--- src/rtl/fetch_stage_pkg.sv ---
// Shared types and constants for the instruction fetch front end.
package fetch_stage_pkg;

    localparam int XLEN    = 32;
    localparam int INSTR_W = 32;
    localparam int PC_STEP = 4;

    // Canonical RISC-V NOP (addi x0, x0, 0); used as the memory fill value.
    localparam logic [INSTR_W-1:0] NOP_INSTR = 32'h0000_0013;

    // RUN: requests may issue. DRAIN: waiting for discarded responses to return.
    typedef enum logic {
        RUN   = 1'b0,
        DRAIN = 1'b1
    } fetch_state_e;

    // Observation struct: FSM state and the three counters, zero-extended.
    typedef struct packed {
        fetch_state_e state;
        logic [7:0]   credits;
        logic [7:0]   outstanding;
        logic [7:0]   stale;
    } fetch_dbg_t;

    // Redirect targets are word aligned: the two low bits are dropped.
    function automatic logic [XLEN-1:0] align_pc(input logic [XLEN-1:0] addr);
        return {addr[XLEN-1:2], 2'b00};
    endfunction

endpackage

--- src/rtl/fetch_stage_if.sv ---
// Bus bundle between the fetch stage, instruction memory, the redirect
// source and the downstream instruction queue.
//
// Handshake rule: a request transfers on a rising clk edge where both
// imem_req_valid and imem_req_ready are 1. Once valid is raised, the address
// stays unchanged until that transfer happens. The only exception is a
// redirect, which withdraws the request. Responses, redirects, queue pushes,
// pops and flushes are single-cycle pulses with no back-pressure.
interface fetch_stage_if;
    import fetch_stage_pkg::*;

    logic            imem_req_valid;
    logic            imem_req_ready;
    logic [XLEN-1:0] imem_req_addr;
    logic            imem_rsp_valid;
    logic [INSTR_W-1:0] imem_rsp_data;
    logic            redirect_valid;
    logic [XLEN-1:0] redirect_pc;
    logic            q_write;
    logic [INSTR_W-1:0] q_wrData;
    logic [XLEN-1:0] q_wr_pc;
    logic            q_read_fire;
    logic            q_flush;

    // Fetch stage side.
    modport master (
        output imem_req_valid,
        input  imem_req_ready,
        output imem_req_addr,
        input  imem_rsp_valid,
        input  imem_rsp_data,
        input  redirect_valid,
        input  redirect_pc,
        output q_write,
        output q_wrData,
        output q_wr_pc,
        input  q_read_fire,
        output q_flush
    );

    // Environment side: memory, redirect source and queue.
    modport slave (
        input  imem_req_valid,
        output imem_req_ready,
        input  imem_req_addr,
        output imem_rsp_valid,
        output imem_rsp_data,
        output redirect_valid,
        output redirect_pc,
        input  q_write,
        input  q_wrData,
        input  q_wr_pc,
        output q_read_fire,
        input  q_flush
    );

endinterface

--- src/rtl/fetch_stage_pc_tag_fifo.sv ---
// Small FIFO holding the PC of every in-flight request. Responses come back
// in order, so the head entry is always the PC of the next response.
module pc_tag_fifo
    import fetch_stage_pkg::*;
#(
    parameter int DEPTH = 2
) (
    input  logic            clk,
    input  logic            rst,
    input  logic            push,
    input  logic [XLEN-1:0] push_pc,
    input  logic            pop,
    input  logic            clear,
    output logic [XLEN-1:0] head_pc
);

    localparam int PW = (DEPTH > 1) ? $clog2(DEPTH) : 1;
    localparam int CW = $clog2(DEPTH + 1);

    logic [XLEN-1:0] slots [DEPTH];
    logic [PW-1:0]   wr_ptr;
    logic [PW-1:0]   rd_ptr;
    logic [CW-1:0]   count;

    // Pointers wrap at DEPTH, so the depth does not have to be a power of two.
    function automatic logic [PW-1:0] ptr_inc(input logic [PW-1:0] p);
        return (p == PW'(DEPTH - 1)) ? '0 : p + PW'(1);
    endfunction

    // Pointer and occupancy tracking; clear drops every entry at once.
    always_ff @(posedge clk or negedge rst) begin
        if (!rst) begin
            wr_ptr <= '0;
            rd_ptr <= '0;
            count  <= '0;
        end else if (clear) begin
            wr_ptr <= '0;
            rd_ptr <= '0;
            count  <= '0;
        end else begin
            if (push) begin
                wr_ptr <= ptr_inc(wr_ptr);
            end
            if (pop) begin
                rd_ptr <= ptr_inc(rd_ptr);
            end
            count <= count + CW'(push) - CW'(pop);
        end
    end

    // Storage has no reset; entries are only read after they are written.
    always_ff @(posedge clk) begin
        if (push) begin
            slots[wr_ptr] <= push_pc;
        end
    end

    assign head_pc = slots[rd_ptr];

    a_no_overflow: assert property (@(posedge clk) disable iff (!rst)
        (push && !clear) |-> (count != CW'(DEPTH)));

    a_no_underflow: assert property (@(posedge clk) disable iff (!rst)
        (pop && !clear) |-> (count != '0));

endmodule

--- src/rtl/fetch_stage.sv ---
// Instruction fetch front end. It generates sequential PCs, requests words
// from instruction memory and pushes the returned words into the downstream
// queue. A credit counter mirrors the free slots in that queue, so a request
// only issues when its response is guaranteed a slot. A redirect flushes the
// queue. Responses that were already in flight at the redirect are counted
// as stale and are discarded when they return.
module fetch_stage
    import fetch_stage_pkg::*;
#(
    parameter logic [XLEN-1:0] RESET_PC = 32'h0000_0000,
    parameter int              QDEPTH   = 8,
    parameter int              MAX_OUT  = 2
) (
    input  logic          clk,
    input  logic          rst,
    fetch_stage_if.master bus,
    output fetch_dbg_t    dbg
);

    localparam int CW = $clog2(QDEPTH + 1);
    localparam int OW = $clog2(MAX_OUT + 1);

    fetch_state_e    state_q, state_d;
    logic [XLEN-1:0] pc_q, pc_d;
    logic [CW-1:0]   credits_q, credits_d;
    logic [OW-1:0]   out_q, out_d;
    logic [OW-1:0]   stale_q, stale_d;

    logic               q_write_q, q_write_d;
    logic [INSTR_W-1:0] q_wdata_q;
    logic [XLEN-1:0]    q_wpc_q;
    logic               q_flush_q;

    logic            req_valid;
    logic            fire;
    logic            rsp_stale;
    logic            rsp_live;
    logic            read_credit;
    logic [XLEN-1:0] head_pc;

    // Issue gating and per-cycle event decode. A redirect cycle never issues,
    // so the only in-flight requests at a redirect are already counted.
    always_comb begin
        req_valid   = rst && (state_q == RUN) && (credits_q != '0) &&
                      (out_q < OW'(MAX_OUT)) && !bus.redirect_valid;
        fire        = req_valid && bus.imem_req_ready;
        rsp_stale   = bus.imem_rsp_valid && (stale_q != '0);
        rsp_live    = bus.imem_rsp_valid && (stale_q == '0);
        // Pops reported during the flush cycle refer to entries that no
        // longer exist, so they must not return a credit.
        read_credit = bus.q_read_fire && !q_flush_q;
        q_write_d   = rsp_live && !bus.redirect_valid;
    end

    // Next-state logic for the FSM, PC and counters. A redirect overrides the
    // normal update.
    always_comb begin
        state_d   = state_q;
        pc_d      = pc_q;
        out_d     = out_q + OW'(fire) - OW'(bus.imem_rsp_valid);
        stale_d   = stale_q - OW'(rsp_stale);
        credits_d = credits_q - CW'(fire) + CW'(read_credit) + CW'(rsp_stale);

        if (fire) begin
            pc_d = pc_q + XLEN'(PC_STEP);
        end

        if ((state_q == DRAIN) && (stale_d == '0)) begin
            state_d = RUN;
        end

        if (bus.redirect_valid) begin
            pc_d = align_pc(bus.redirect_pc);
            // Every request still in flight after this cycle is stale. Each
            // stale response keeps its credit until it returns. The flushed
            // queue frees all other slots.
            stale_d   = out_d;
            credits_d = CW'(QDEPTH) - CW'(out_d);
            state_d   = (out_d != '0) ? DRAIN : RUN;
        end
    end

    // FSM state, fetch PC and counter registers.
    always_ff @(posedge clk or negedge rst) begin
        if (!rst) begin
            state_q   <= RUN;
            pc_q      <= RESET_PC;
            credits_q <= CW'(QDEPTH);
            out_q     <= '0;
            stale_q   <= '0;
        end else begin
            state_q   <= state_d;
            pc_q      <= pc_d;
            credits_q <= credits_d;
            out_q     <= out_d;
            stale_q   <= stale_d;
        end
    end

    // Registered queue push and flush. The data and PC fields hold their
    // last value between pushes.
    always_ff @(posedge clk or negedge rst) begin
        if (!rst) begin
            q_write_q <= 1'b0;
            q_wdata_q <= '0;
            q_wpc_q   <= '0;
            q_flush_q <= 1'b0;
        end else begin
            q_write_q <= q_write_d;
            q_flush_q <= bus.redirect_valid;
            if (q_write_d) begin
                q_wdata_q <= bus.imem_rsp_data;
                q_wpc_q   <= head_pc;
            end
        end
    end

    pc_tag_fifo #(
        .DEPTH (MAX_OUT)
    ) u_tags (
        .clk     (clk),
        .rst     (rst),
        .push    (fire),
        .push_pc (pc_q),
        .pop     (rsp_live && !bus.redirect_valid),
        .clear   (bus.redirect_valid),
        .head_pc (head_pc)
    );

    assign bus.imem_req_valid = req_valid;
    assign bus.imem_req_addr  = pc_q;
    assign bus.q_write        = q_write_q;
    assign bus.q_wrData       = q_wdata_q;
    assign bus.q_wr_pc        = q_wpc_q;
    assign bus.q_flush        = q_flush_q;

    assign dbg = '{state:       state_q,
                   credits:     8'(credits_q),
                   outstanding: 8'(out_q),
                   stale:       8'(stale_q)};

    a_rsp_needs_request: assert property (@(posedge clk) disable iff (!rst)
        bus.imem_rsp_valid |-> (out_q != '0));

    a_credit_bounds: assert property (@(posedge clk) disable iff (!rst)
        (credits_q <= CW'(QDEPTH)) && !(fire && (credits_q == '0)));

    a_write_flush_exclusive: assert property (@(posedge clk) disable iff (!rst)
        !(q_write_q && q_flush_q));

endmodule

--- src/flat_wrapper.sv ---
// flat-port wrapper written by rule: the top's interface ports become plain ports
module fetch_stage_flat import fetch_stage_pkg::*;
#(
    parameter logic [XLEN-1:0] RESET_PC = 32'h0000_0000,
    parameter int              QDEPTH   = 8,
    parameter int              MAX_OUT  = 2
)
  (clk, rst, dbg, bus_imem_req_valid, bus_imem_req_ready, bus_imem_req_addr, bus_imem_rsp_valid, bus_imem_rsp_data, bus_redirect_valid, bus_redirect_pc, bus_q_write, bus_q_wrData, bus_q_wr_pc, bus_q_read_fire, bus_q_flush);
  fetch_stage_if bus_i ();
  input  logic clk;
  input  logic rst;
  output fetch_dbg_t dbg;
  output wire logic [$bits(bus_i.imem_req_valid)-1:0] bus_imem_req_valid;
  input wire logic [$bits(bus_i.imem_req_ready)-1:0] bus_imem_req_ready;
  output wire logic [$bits(bus_i.imem_req_addr)-1:0] bus_imem_req_addr;
  input wire logic [$bits(bus_i.imem_rsp_valid)-1:0] bus_imem_rsp_valid;
  input wire logic [$bits(bus_i.imem_rsp_data)-1:0] bus_imem_rsp_data;
  input wire logic [$bits(bus_i.redirect_valid)-1:0] bus_redirect_valid;
  input wire logic [$bits(bus_i.redirect_pc)-1:0] bus_redirect_pc;
  output wire logic [$bits(bus_i.q_write)-1:0] bus_q_write;
  output wire logic [$bits(bus_i.q_wrData)-1:0] bus_q_wrData;
  output wire logic [$bits(bus_i.q_wr_pc)-1:0] bus_q_wr_pc;
  input wire logic [$bits(bus_i.q_read_fire)-1:0] bus_q_read_fire;
  output wire logic [$bits(bus_i.q_flush)-1:0] bus_q_flush;
  assign bus_imem_req_valid = bus_i.imem_req_valid;
  assign bus_i.imem_req_ready = bus_imem_req_ready;
  assign bus_imem_req_addr = bus_i.imem_req_addr;
  assign bus_i.imem_rsp_valid = bus_imem_rsp_valid;
  assign bus_i.imem_rsp_data = bus_imem_rsp_data;
  assign bus_i.redirect_valid = bus_redirect_valid;
  assign bus_i.redirect_pc = bus_redirect_pc;
  assign bus_q_write = bus_i.q_write;
  assign bus_q_wrData = bus_i.q_wrData;
  assign bus_q_wr_pc = bus_i.q_wr_pc;
  assign bus_i.q_read_fire = bus_q_read_fire;
  assign bus_q_flush = bus_i.q_flush;
  fetch_stage #(.RESET_PC(RESET_PC), .QDEPTH(QDEPTH), .MAX_OUT(MAX_OUT)) u_core (.clk(clk), .rst(rst), .bus(bus_i), .dbg(dbg));
endmodule
--- config.mk ---
export PLATFORM = ihp-sg13g2
export DESIGN_NAME = fetch_stage_flat
export DESIGN_NICKNAME = d
export VERILOG_FILES = /design/src/rtl/fetch_stage_pkg.sv /design/src/rtl/fetch_stage_if.sv /design/src/rtl/fetch_stage_pc_tag_fifo.sv /design/src/rtl/fetch_stage.sv /design/src/flat_wrapper.sv
export SDC_FILE = /design/constraint.sdc
export NUM_CORES = 1
export LEC_CHECK = 0
export ABC_AREA = 1
export BUFFER_PORTS_ARGS = -buffer_cell sg13g2_buf_2
export CORE_MARGIN = 20
export CORE_UTILIZATION = 49
export CTS_CLUSTER_DIAMETER = 120
export DETAILED_ROUTE_END_ITERATION = 8
export PLACE_DENSITY = 0.82
export RECOVER_POWER = 50
export SYNTH_ARGS = -nofsm -noshare
export SYNTH_HDL_FRONTEND = slang
export SYNTH_SLANG_ARGS = --single-unit
--- constraint.sdc ---
create_clock -name clk -period 2.05 [get_ports clk]
set_input_delay 0.3075 -clock clk [delete_from_list [all_inputs] [get_ports clk]]
set_output_delay 0.3075 -clock clk [all_outputs]
set_load 0.005 [all_outputs]
==> results.py, run 1 <==
metrics = {
    "sta": {
        "fmax_mhz": 471,
        "tightest_slew_ps": 360,
        "fin_crit_ps": 2120,
        "tns_ps": -172,
        "fanout_violations": 1,
        "hold_viol_final": 0,
        "setup_slack_ps": -74.4,
        "fin_skew_ps": 10.3,
        "slew_viol_final": 0,
        "rsz0062_at_grt": "yes",
        "finalCritPeriodShare": 1.04,
        "finalSetupViolCount": 5,
        "relSlewSlack": 0.856,
    },
    "floorplan": {
        "core-area_um2": 26100,
        "fp.dieArea_um2": 42000,
        "num_rows": 42,
        "io_pins": 194,
        "die_height_um": 205,
        "taps": 0,
        "die_w_um": 205,
        "initial_core_util": 0.510,
    },
    "cts": {
        "cts_max_level": 5,
        "cts_root_buffer": "buf_8",
        "cts.sinks": 165,
        "cts_buffers": 49,
        "cts_buffer_depth": 3,
        "insertion_delay_ps": 370,
        "clk_pin_slew_ps": 30,
        "cts_tree": "done",
        "cts_hold_buf": 0,
    },
    "global_route": {
        "grt_pass1_wl_um": 43500,
        "grtUsageTotal": 0.0909,
        "grt_pass1_vias": 6170,
        "antenna_found_initial": 0,
        "grt_max_degree": 17,
        "grt_overflow": 0,
    },
    "yosys": {
        "synth-warning-count": 1,
        "synth.area.top_cells": "dfrbpq_1 61%, o21ai_1 8.0%, nand2_1 6.4%",
        "yosysTopAreaCell": "dfrbpq_1",
        "synth_seq_cells": 165,
        "seq_area_frac_synth": 0.607,
        "synthCells": 753,
        "syn_avg_cell_area_um2": 17.7,
        "synthesis.area_um2": 13300,
        "synth_top_cell_area_share": 0.607,
        "yosysUniqueCellTypes": 24,
    },
    "detailed_routing": {
        "wirelength_um": 28600,
        "viasPerCell": 5.55,
        "route.metal3.wl_um": 12500,
        "drtAntennaViolNets": 0,
        "drcViolationCount": 0,
        "wl_metal4_um": 729,
        "vias": 6088,
        "first_pass_iters": 5,
        "drt_iter0_markers": 233,
        "wl_per_cell_um": 26.1,
        "drt-metal2-wl_um": 15400,
    },
    "worst_setup_path": {
        "path_common_cell": "nor3_2",
        "arrival_ps": 2370,
        "cp-end-kind": "flip-flop",
        "crit_fanout": 6,
        "cpPeakStageDelay_ps": 240,
        "cp_num_buf_inv": 1,
        "crit_chain": "nand3_1 > nor3_2 > nand4_1 > nor3_2 > nand4_1 > buf_2 > nor3_2 > nand4_1 > nor3_2 > nand3_1 > nand2_1 > nand3_1 > nand2_1",
        "crit_family": "simple AND/OR/NAND/NOR gates",
        "critPathKind": "reg2reg",
        "slowest_stage": "nand4_1",
        "cp-start-kind": "flip-flop",
        "required_ps": 2300,
    },
    "power": {
        "clockPowerShare": 0.286,
        "swShare": 0.218,
        "internal_power_mw": 9.22,
        "cellPowerDensity_nw_per_um2": 688,
        "p_leak_nw": 680,
        "seqPwrFrac": 0.538,
        "power_switching_mw": 2.56,
        "comb_power_share": 0.176,
        "vdd_ir_drop_max_mv": 8.52,
    },
    "run": {
        "maxCapViolCount": 0,
    },
    "final_layout": {
        "fillerInstances": 1270,
        "final_layout_size_suffix_gt1_frac": 0.142,
        "diodes": 0,
        "area_delta_synth_final_pct": 28.6,
        "final_cells": 1096,
        "nNetsFinal": 1163,
    },
    "outcome": {
        "violations": "max-fanout violations, negative setup slack",
        "status": "finished, violations left",
    },
    "place": {
        "place_worst_setup_slack_ps": 79.5,
        "dp_hpwl_um": 22200,
        "gp_congestion": 0.576,
        "io_buffers": 171,
        "placedCellCount": 1028,
    },
    "worst_hold_path": {
        "hp-class": "in2reg",
    },
}
timing repair:
item / 4_1_cts / 5_1_grt
gates resized for setup: 0 / 11
setup endpoints to repair: 0 / 7
setup buffers: 0 / 14
cell families (layout without fill, tap and decap cells):
kind of cell | after synthesis | after routing | synth area share
AND/OR/NAND/NOR | 240 | 240 | 0.144
AO/OA/AOI/OAI | 183 | 183 | 0.129
flip-flops | 165 | 165 | 0.607
buffers and inverters | 114 | 379 | 0.0575
multiplexers | 32 | 32 | 0.0436
XOR/XNOR | 17 | 17 | 0.0185
other | 2 | 80 | 0.00109
cell type report:
| cell class | count | area (µm²) | share of cell area |
|---|---|---|---|
| timing repair buffer | 274 | 2180 | 0.127 |
| clock inverter | 5 | 27.2 | 0.00159 |
| multi-input combinational | 472 | 4470 | 0.261 |
| clock buffer | 49 | 1500 | 0.0878 |
| tie | 80 | 581 | 0.0339 |
| sequential | 165 | 8090 | 0.472 |
| inverter | 51 | 283 | 0.0165 |
metal layers:
layer   GRT usage  up-vias  share of wire
Metal4   0.000737        0          0.025
Metal5          0        -              0
Metal2      0.232     2738           0.54
Metal3      0.141      110           0.44
Metal1          -     3240              -
layout by cell type, fill, tap and decap left out, types with 2 or more instances in the layout:
| cell | instances |
|---|---|
| nor4_1 | 2 |
| xnor2_1 | 14 |
| nor2b_1 | 2 |
| tiehi | 60 |
| a21oi_1 | 38 |
| nand2_1 | 115 |
| nand2_2 | 3 |
| nand3_1 | 24 |
| buf_8 | 34 |
| tielo | 20 |
| buf_1 | 181 |
| o21ai_1 | 117 |
| buf_2 | 91 |
| xor2_1 | 3 |
| inv_2 | 3 |
| dfrbpq_2 | 3 |
| nand4_1 | 4 |
| mux2_1 | 32 |
| nand2b_1 | 36 |
| buf_16 | 16 |
| inv_1 | 53 |
| nor3_2 | 4 |
| dfrbpq_1 | 162 |
| nor2_1 | 48 |
| a22oi_1 | 27 |
final timing paths:
kind	depth (start not counted)	start	endpoint	slack (ps)
setup / recovery	13	u_core.bus.imem_req_addr[2]	u_core.bus.imem_req_addr[30]	-70
hold / removal	1	bus_redirect_valid	u_core.bus.q_flush	70
setup reg to reg	13	u_core.bus.imem_req_addr[2]	u_core.bus.imem_req_addr[30]	-70
hold reg to reg	2	u_core.u_tags.slots[0][21]	u_core.u_tags.slots[0][21]	290
max in group asynchronous	5	rst	u_core.bus.q_wrData[6]	900
min in group asynchronous	2	rst	u_core.bus.imem_req_addr[6]	450
synthesized netlist by cell type:
library cell    n
dfrbpq_1      165
nand2_1       118
o21ai_1       117
buf_1          58
nor2_1         49
inv_1          48
a21oi_1        38
nand2b_1       36
mux2_1         32
a22oi_1        27
nand3_1        24
xnor2_1        14
nand4_1         4
nor3_2          4
buf_4           3
inv_2           3
xor2_1          3
buf_2           2
nor2b_1         2
nor4_1          2
a221oi_1        1
nor3_1          1
tiehi           1
tielo           1
flip-flops by register name (all words and copies together), names as in the netlist:
signal                    cells
u_core.stale_q                2
u_core.u_tags.slots          60
u_core.out_q                  2
u_core.bus.q_write            1
u_core.bus.q_flush            1
u_core.credits_q              4
u_core.bus.q_wrData          32
u_core.u_tags.wr_ptr          1
u_core.u_tags.rd_ptr          1
u_core.bus.q_wr_pc           30
u_core.state_q                1
u_core.bus.imem_req_addr     30
stage by stage:
stage                util  total power, mW  cell area [µm²]  hold WS, ps
finish              0.655             11.8            17100         73.5
global route        0.655             12.4            17100         53.1
CTS                 0.656             12.0            17100         40.3
detailed placement  0.597             8.62            15600          280
global placement    0.597             8.53            15600          275
floorplan               -             7.49            13900          266
power by group through the flow:
| stage | Sequential, mW | Clock (mW) | Combinational [mW] |
|---|---|---|---|
| 6_report | 6.34 | 3.37 | 2.08 |
| 2_1_floorplan | 6.30 | 0 | 1.19 |
| 3_3_place_gp | 6.36 | 0 | 2.17 |
| 3_5_place_dp | 6.39 | 0 | 2.23 |
| 5_1_grt | 6.44 | 3.55 | 2.38 |
| 4_1_cts | 6.37 | 3.40 | 2.26 |
worst register-to-register path: stages (launching register included):
cell and delay [ps]:
dfrbpq_2 200, nand3_1 120, nor3_2 160, nand4_1 240
nor3_2 150, nand4_1 130, buf_2 130, nor3_2 140
nand4_1 180, nor3_2 210, nand3_1 180, nand2_1 70
nand3_1 70, nand2_1 40
(Power assumes the default switching activity.)
==> inputs of run 2 (changes only) <==
--- a/config.mk
+++ b/config.mk
@@ -5,13 +5,12 @@
 export SDC_FILE = /design/constraint.sdc
 export NUM_CORES = 1
 export LEC_CHECK = 0
-export ABC_AREA = 1
 export BUFFER_PORTS_ARGS = -buffer_cell sg13g2_buf_2
 export CORE_MARGIN = 20
 export CORE_UTILIZATION = 49
 export CTS_CLUSTER_DIAMETER = 120
 export DETAILED_ROUTE_END_ITERATION = 8
-export PLACE_DENSITY = 0.82
+export PLACE_DENSITY = 0.81
 export RECOVER_POWER = 50
 export SYNTH_ARGS = -nofsm -noshare
 export SYNTH_HDL_FRONTEND = slang
==> run 2 against run 1 <==
Effect of this change: the flow finishes with violations (max-fanout violations); wire length increased by 6.6%; synthesized area rose by 4.7%; combinational power decreased by 4%; clock-buffer cell count stayed put; sequential cell count is the same; register-to-register slack improved by 540 ps; clock power hardly changed.
==> results.py, run 2 <==
metrics = {
    "outcome": {
        "status": "finished, violations left",
        "violations": "max-fanout violations",
    },
    "global_route": {
        "antenna_found_initial": 0,
        "grtUsageTotal": 0.0926,
        "grt_pass1_vias": 6449,
        "grt_max_degree": 17,
        "grt_overflow": 0,
        "grt_pass1_wl_um": 45400,
    },
    "worst_setup_path": {
        "required_ps": 2280,
        "cpPeakStageDelay_ps": 290,
        "cp-start-kind": "flip-flop",
        "crit_fanout": 8,
        "crit_chain": "or4_1 > buf_1 > and2_1 > buf_8 > nor2_2 > buf_2 > a21oi_1 > o21ai_1",
        "slowest_stage": "or4_1",
        "cp-end-kind": "flip-flop",
        "arrival_ps": 1810,
        "critPathKind": "reg2reg",
    },
    "sta": {
        "tightest_slew_ps": 324,
        "fin_crit_ps": 1590,
        "rsz0062_at_grt": "no",
        "fmax_mhz": 630,
        "slew_viol_final": 0,
        "finalCritPeriodShare": 0.775,
        "relSlewSlack": 0.871,
        "hold_viol_final": 0,
        "setup_slack_ps": 462,
        "finalSetupViolCount": 0,
        "fin_skew_ps": 18.5,
        "fanout_violations": 1,
        "tns_ps": 0,
    },
    "detailed_routing": {
        "drcViolationCount": 0,
        "viasPerCell": 5.84,
        "first_pass_iters": 4,
        "drt_iter0_markers": 264,
        "wirelength_um": 30500,
        "drtAntennaViolNets": 0,
        "wl_per_cell_um": 29.2,
        "vias": 6095,
    },
    "cts": {
        "cts.sinks": 165,
        "cts_tree": "done",
        "cts_resized": 0,
        "cts_setup_buffers": 0,
        "cts_buffers": 49,
        "insertion_delay_ps": 380,
        "cts_hold_buf": 0,
        "cts_max_level": 5,
        "clk_pin_slew_ps": 30,
        "cts_root_buffer": "buf_8",
        "cts_buffer_depth": 3,
    },
    "floorplan": {
        "die_w_um": 209,
        "num_rows": 43,
        "taps": 0,
        "core-area_um2": 27400,
        "die_height_um": 209,
        "io_pins": 194,
        "fp.dieArea_um2": 43600,
        "initial_core_util": 0.509,
    },
    "place": {
        "placedCellCount": 990,
        "place_worst_setup_slack_ps": 345,
        "io_buffers": 171,
        "dp_hpwl_um": 23600,
        "gp_congestion": 0.536,
    },
    "yosys": {
        "syn_avg_cell_area_um2": 19.2,
        "yosys-top-cells-count": "165 x dfrbpq_1, 82 x a21oi_1, 80 x mux2_1, 52 x o21ai_1, 51 x buf_1",
        "synth.area.top_cells": "dfrbpq_1 58%, mux2_1 10%, a21oi_1 5.3%",
        "synth-warning-count": 1,
        "seq_area_frac_synth": 0.580,
        "synthCells": 728,
        "yosysMostFrequentCell": "dfrbpq_1",
        "synth_seq_cells": 165,
        "synth_top_cell_area_share": 0.580,
        "yosysTopAreaCell": "dfrbpq_1",
        "synthesis.area_um2": 13900,
        "yosysUniqueCellTypes": 36,
        "ys.flop_type": "dfrbpq_1",
    },
    "final_layout": {
        "nNetsFinal": 1111,
        "final_cells": 1044,
        "area_delta_synth_final_pct": 25.0,
        "largest_reg_flops": 60,
        "fillerInstances": 1332,
        "layout_commonest_cell": "buf_1",
        "final_cell_mix": "174 x buf_1, 165 x dfrbpq_1, 82 x a21oi_1",
        "multi_input_area_um2": 4980,
        "diodes": 0,
        "final_layout_size_suffix_gt1_frac": 0.135,
        "register_area_um2": 8080,
        "top_register": "u_core.u_tags.slots",
    },
    "power": {
        "cellPowerDensity_nw_per_um2": 666,
        "power_mw": 11.6,
        "vdd_ir_drop_max_mv": 7.85,
        "p_leak_nw": 747,
    },
    "worst_hold_path": {
        "hp-class": "in2reg",
    },
    "run": {
        "maxCapViolCount": 0,
    },
}
==> run 2: cell types whose count changed in the layout (fill, tap and decap cells not counted), moves of 28 or more <==
cell / before / now
a21oi_1: 38 / 82
mux2_1: 32 / 80
nand2_1: 115 / 44
nand2b_1: 36 / 8
nor2b_1: 2 / 40
o21ai_1: 117 / 52
==> run 2: cell type report <==
type	instances	share of cell area
clock buffers	49	0.0863
clock inverters	5	0.00156
inverters	27	0.00874
multi-input cells	459	0.286
flip-flops and latches	165	0.464
tie cells	80	0.0333
repair buffers	259	0.121
==> run 2: report_power, final <==
| part | internal (mW) | total (mW) | switching [mW] |
|---|---|---|---|
| clock network | 2.32 | 3.36 | 1.04 |
| logic | 1.01 | 2.00 | 0.987 |
| registers | 5.83 | 6.26 | 0.423 |
==> run 2: cell families (layout without fill, tap and decap cells) <==
family,count (synthesis),in the layout,share of synthesized area
buffers and inverters,102,340,0.0621
flip-flops,165,165,0.580
AND/OR/NAND/NOR,207,207,0.131
AO/OA/AOI/OAI,161,161,0.111
other,2,80,0.00104
XOR/XNOR,11,11,0.0115
multiplexers,80,80,0.104
==> run 2: layer usage <==
| metal | GRT usage | vias up | wire (µm) |
|---|---|---|---|
| Metal5 | 0 | - | 0 |
| Metal4 | 0.00401 | 0 | 908 |
| Metal3 | 0.145 | 112 | 13100 |
| Metal2 | 0.231 | 2815 | 16500 |
| Metal1 | - | 3168 | - |
==> run 2: stage by stage <==
| step | hold slack [ps] | util | instance area, µm² |
|---|---|---|---|
| after CTS | 99.8 | 0.644 | 17600 |
| after floorplan | 263 | - | 14500 |
| after global placement | 273 | 0.588 | 16100 |
| after detailed placement | 279 | 0.588 | 16100 |
| after global routing | 84.6 | 0.637 | 17400 |
| final | 124 | 0.637 | 17400 |
==> run 2: worst paths after layout <==
kind                                      startpoint                            to  slack, ps  cells past startpoint
hold / removal                 bus_imem_rsp_data[10]       u_core.bus.q_wrData[10]        120                      2
max in group asynchronous                        rst       u_core.bus.q_wrData[26]        800                      5
setup reg to reg                 u_core.credits_q[1]  u_core.bus.imem_req_addr[27]        460                      8
min in group asynchronous                        rst        u_core.bus.q_wr_pc[23]        230                      1
hold reg to reg            u_core.u_tags.slots[1][9]     u_core.u_tags.slots[1][9]        280                      2
setup / recovery                 u_core.credits_q[1]  u_core.bus.imem_req_addr[27]        460                      8
==> run 2: critical path, delay by kind of cell (launching register included) <==
kind / cells / cell delay [ps]
flops: 1 / 230
compound gates: 2 / 180
simple gates: 3 / 620
buf+inv: 3 / 430
==> inputs of run 3 (changes only) <==
--- a/config.mk
+++ b/config.mk
@@ -5,12 +5,13 @@
 export SDC_FILE = /design/constraint.sdc
 export NUM_CORES = 1
 export LEC_CHECK = 0
+export ABC_AREA = 1
 export BUFFER_PORTS_ARGS = -buffer_cell sg13g2_buf_2
 export CORE_MARGIN = 20
-export CORE_UTILIZATION = 49
+export CORE_UTILIZATION = 50
 export CTS_CLUSTER_DIAMETER = 120
 export DETAILED_ROUTE_END_ITERATION = 8
-export PLACE_DENSITY = 0.81
+export PLACE_DENSITY = 0.8
 export RECOVER_POWER = 50
 export SYNTH_ARGS = -nofsm -noshare
 export SYNTH_HDL_FRONTEND = slang
==> constraint.sdc (replaced) <==
create_clock -name clk -period 1.55 [get_ports clk]
set_input_delay 0.2325 -clock clk [delete_from_list [all_inputs] [get_ports clk]]
set_output_delay 0.2325 -clock clk [all_outputs]
set_load 0.005 [all_outputs]
==> run 3 against run 2 <==
Effect of this change: the run ends with max-fanout violations, negative setup slack unresolved; combinational power is 45% higher; clock-buffer cell count increased by 1; first-iteration DRC count up 1.9%; hold slack got worse by 69 ps; fmax is 15% lower; critical path type unchanged; critical endpoint is now u_core.bus.imem_req_addr[28].
==> results.py, run 3 (synthesis results as in run 1) <==
metrics = {
    "outcome": {
        "status": "finished, violations left",
        "violations": "max-fanout violations, negative setup slack",
    },
    "worst_setup_path": {
        "crit_chain": "nand3_1 > nor3_2 > nand4_1 > nor3_2 > nand4_1 > nor3_2 > nand4_1 > nor3_2 > buf_1 > nand2_2 > nand2_2 > nand3_1 > nand2_1",
        "cpPeakStageDelay_ps": 190,
        "path_common_cell": "nor3_2",
        "cp-start-kind": "flip-flop",
        "critPathKind": "reg2reg",
        "required_ps": 1800,
        "slowest_stage": "nor3_2",
        "crit_fanout": 6,
        "cp-end-kind": "flip-flop",
        "arrival_ps": 2110,
    },
    "floorplan": {
        "fp.dieArea_um2": 41300,
        "taps": 0,
        "die_height_um": 203,
        "num_rows": 42,
        "core-area_um2": 25800,
        "io_pins": 194,
        "die_w_um": 203,
        "initial_core_util": 0.516,
    },
    "sta": {
        "rsz0062_at_grt": "yes",
        "fin_skew_ps": 7.45,
        "slew_viol_final": 0,
        "fanout_violations": 1,
        "fin_crit_ps": 1860,
        "tns_ps": -3000,
        "fmax_mhz": 538,
        "finalCritPeriodShare": 1.20,
        "setup_slack_ps": -310,
        "relSlewSlack": 0.903,
        "finalSetupViolCount": 15,
        "hold_slack_ps": 55.2,
        "tightest_slew_ps": 244,
        "hold_viol_final": 0,
    },
    "worst_hold_path": {
        "hp-class": "in2reg",
    },
    "cts": {
        "cts_root_buffer": "buf_8",
        "cts_hold_buf": 0,
        "cts.sinks": 165,
        "cts_buffers": 49,
        "insertion_delay_ps": 370,
        "clk_pin_slew_ps": 30,
        "cts_buffer_depth": 3,
        "cts_tree": "done",
        "cts_max_level": 5,
    },
    "global_route": {
        "grt_pass1_vias": 6517,
        "grt_overflow": 0,
        "antenna_found_initial": 0,
        "grt_max_degree": 17,
        "grtUsageTotal": 0.0927,
        "grt_pass1_wl_um": 44200,
    },
    "place": {
        "io_buffers": 171,
        "dp_hpwl_um": 22500,
        "gp_congestion": 0.594,
        "place_area_um2": 15900,
        "placedCellCount": 1052,
        "place_worst_setup_slack_ps": -275,
    },
    "detailed_routing": {
        "drcViolationCount": 0,
        "wl_per_cell_um": 25.6,
        "drtAntennaViolNets": 0,
        "vias": 6193,
        "wirelength_um": 28800,
        "viasPerCell": 5.51,
        "drt_iter0_markers": 269,
        "first_pass_iters": 4,
    },
    "final_layout": {
        "diodes": 0,
        "final_cell_mix": "190 x buf_1, 161 x dfrbpq_1, 117 x o21ai_1",
        "register_area_um2": 8090,
        "area_delta_synth_final_pct": 31.7,
        "multi_input_area_um2": 4530,
        "largest_reg_flops": 60,
        "final_util": 0.679,
        "final_cells": 1124,
        "fillerInstances": 1267,
        "top_register": "u_core.u_tags.slots",
        "final_layout_size_suffix_gt1_frac": 0.171,
        "design_area_um2": 17500,
        "layout_commonest_cell": "buf_1",
        "nNetsFinal": 1190,
    },
    "power": {
        "cellPowerDensity_nw_per_um2": 896,
        "vdd_ir_drop_max_mv": 11.8,
        "p_leak_nw": 635,
        "power_mw": 15.7,
    },
    "run": {
        "maxCapViolCount": 0,
    },
}
run 3: cell types whose count changed in the layout (fill, tap and decap cells not counted), moves of 9 or more:
cell,previous run,this run
o21ai_1,52,117
mux2_1,80,32
and2_1,9,0
nand3_1,14,24
a21oi_1,82,35
nand2_1,44,111
nand2b_1,8,36
buf_2,77,98
a22oi_1,14,27
nor2b_1,40,2
buf_1,174,190
inv_1,31,51
run 3: what timing repair did:
action / in CTS / in global routing
endpoints found under the setup margin: 16 / 28
pin swaps: 1 / 9
setup buffers: 9 / 97
gates resized for setup: 13 / 17
run 3: final cells by class:
type,count,share of cell area
multi-input cells,472,0.259
clock inverters,5,0.00155
clock buffers,50,0.0862
flip-flops and latches,165,0.461
repair buffers,301,0.143
tie cells,80,0.0331
inverters,51,0.0163
run 3: critical path: cells and delay by family, from the launching register on:
| kind | cells | cell delay, ps |
|---|---|---|
| buffers and inverters | 1 | 130 |
| flip-flops | 1 | 180 |
| AND/OR/NAND/NOR | 12 | 1450 |
run 3: metal layers:
| layer | wire length [µm] | part of all wire | up-vias | track usage |
|---|---|---|---|---|
| Metal1 | - | - | 3298 | - |
| Metal2 | 15500 | 0.54 | 2775 | 0.231 |
| Metal3 | 12700 | 0.44 | 118 | 0.148 |
| Metal4 | 579 | 0.020 | 2 | 0.000106 |
| Metal5 | 9 | 0.00031 | - | 0 |
run 3: final timing paths:
check	from	end	slack, ps	cells after the start
worst max-delay path	u_core.bus.imem_req_addr[4]	u_core.bus.imem_req_addr[28]	-310	13
worst min-delay path	bus_imem_rsp_data[11]	u_core.bus.q_wrData[11]	60	2
worst max register to register	u_core.bus.imem_req_addr[4]	u_core.bus.imem_req_addr[28]	-310	13
worst min register to register	u_core.u_tags.slots[0][6]	u_core.u_tags.slots[0][6]	280	2
max in group asynchronous	rst	u_core.bus.q_flush	400	5
min in group asynchronous	rst	u_core.bus.q_wrData[29]	360	2
run 3: power breakdown:
group          switching, mW  internal, mW
combinational           1.53          1.38
clock                   1.37          3.07
sequential             0.528          7.84
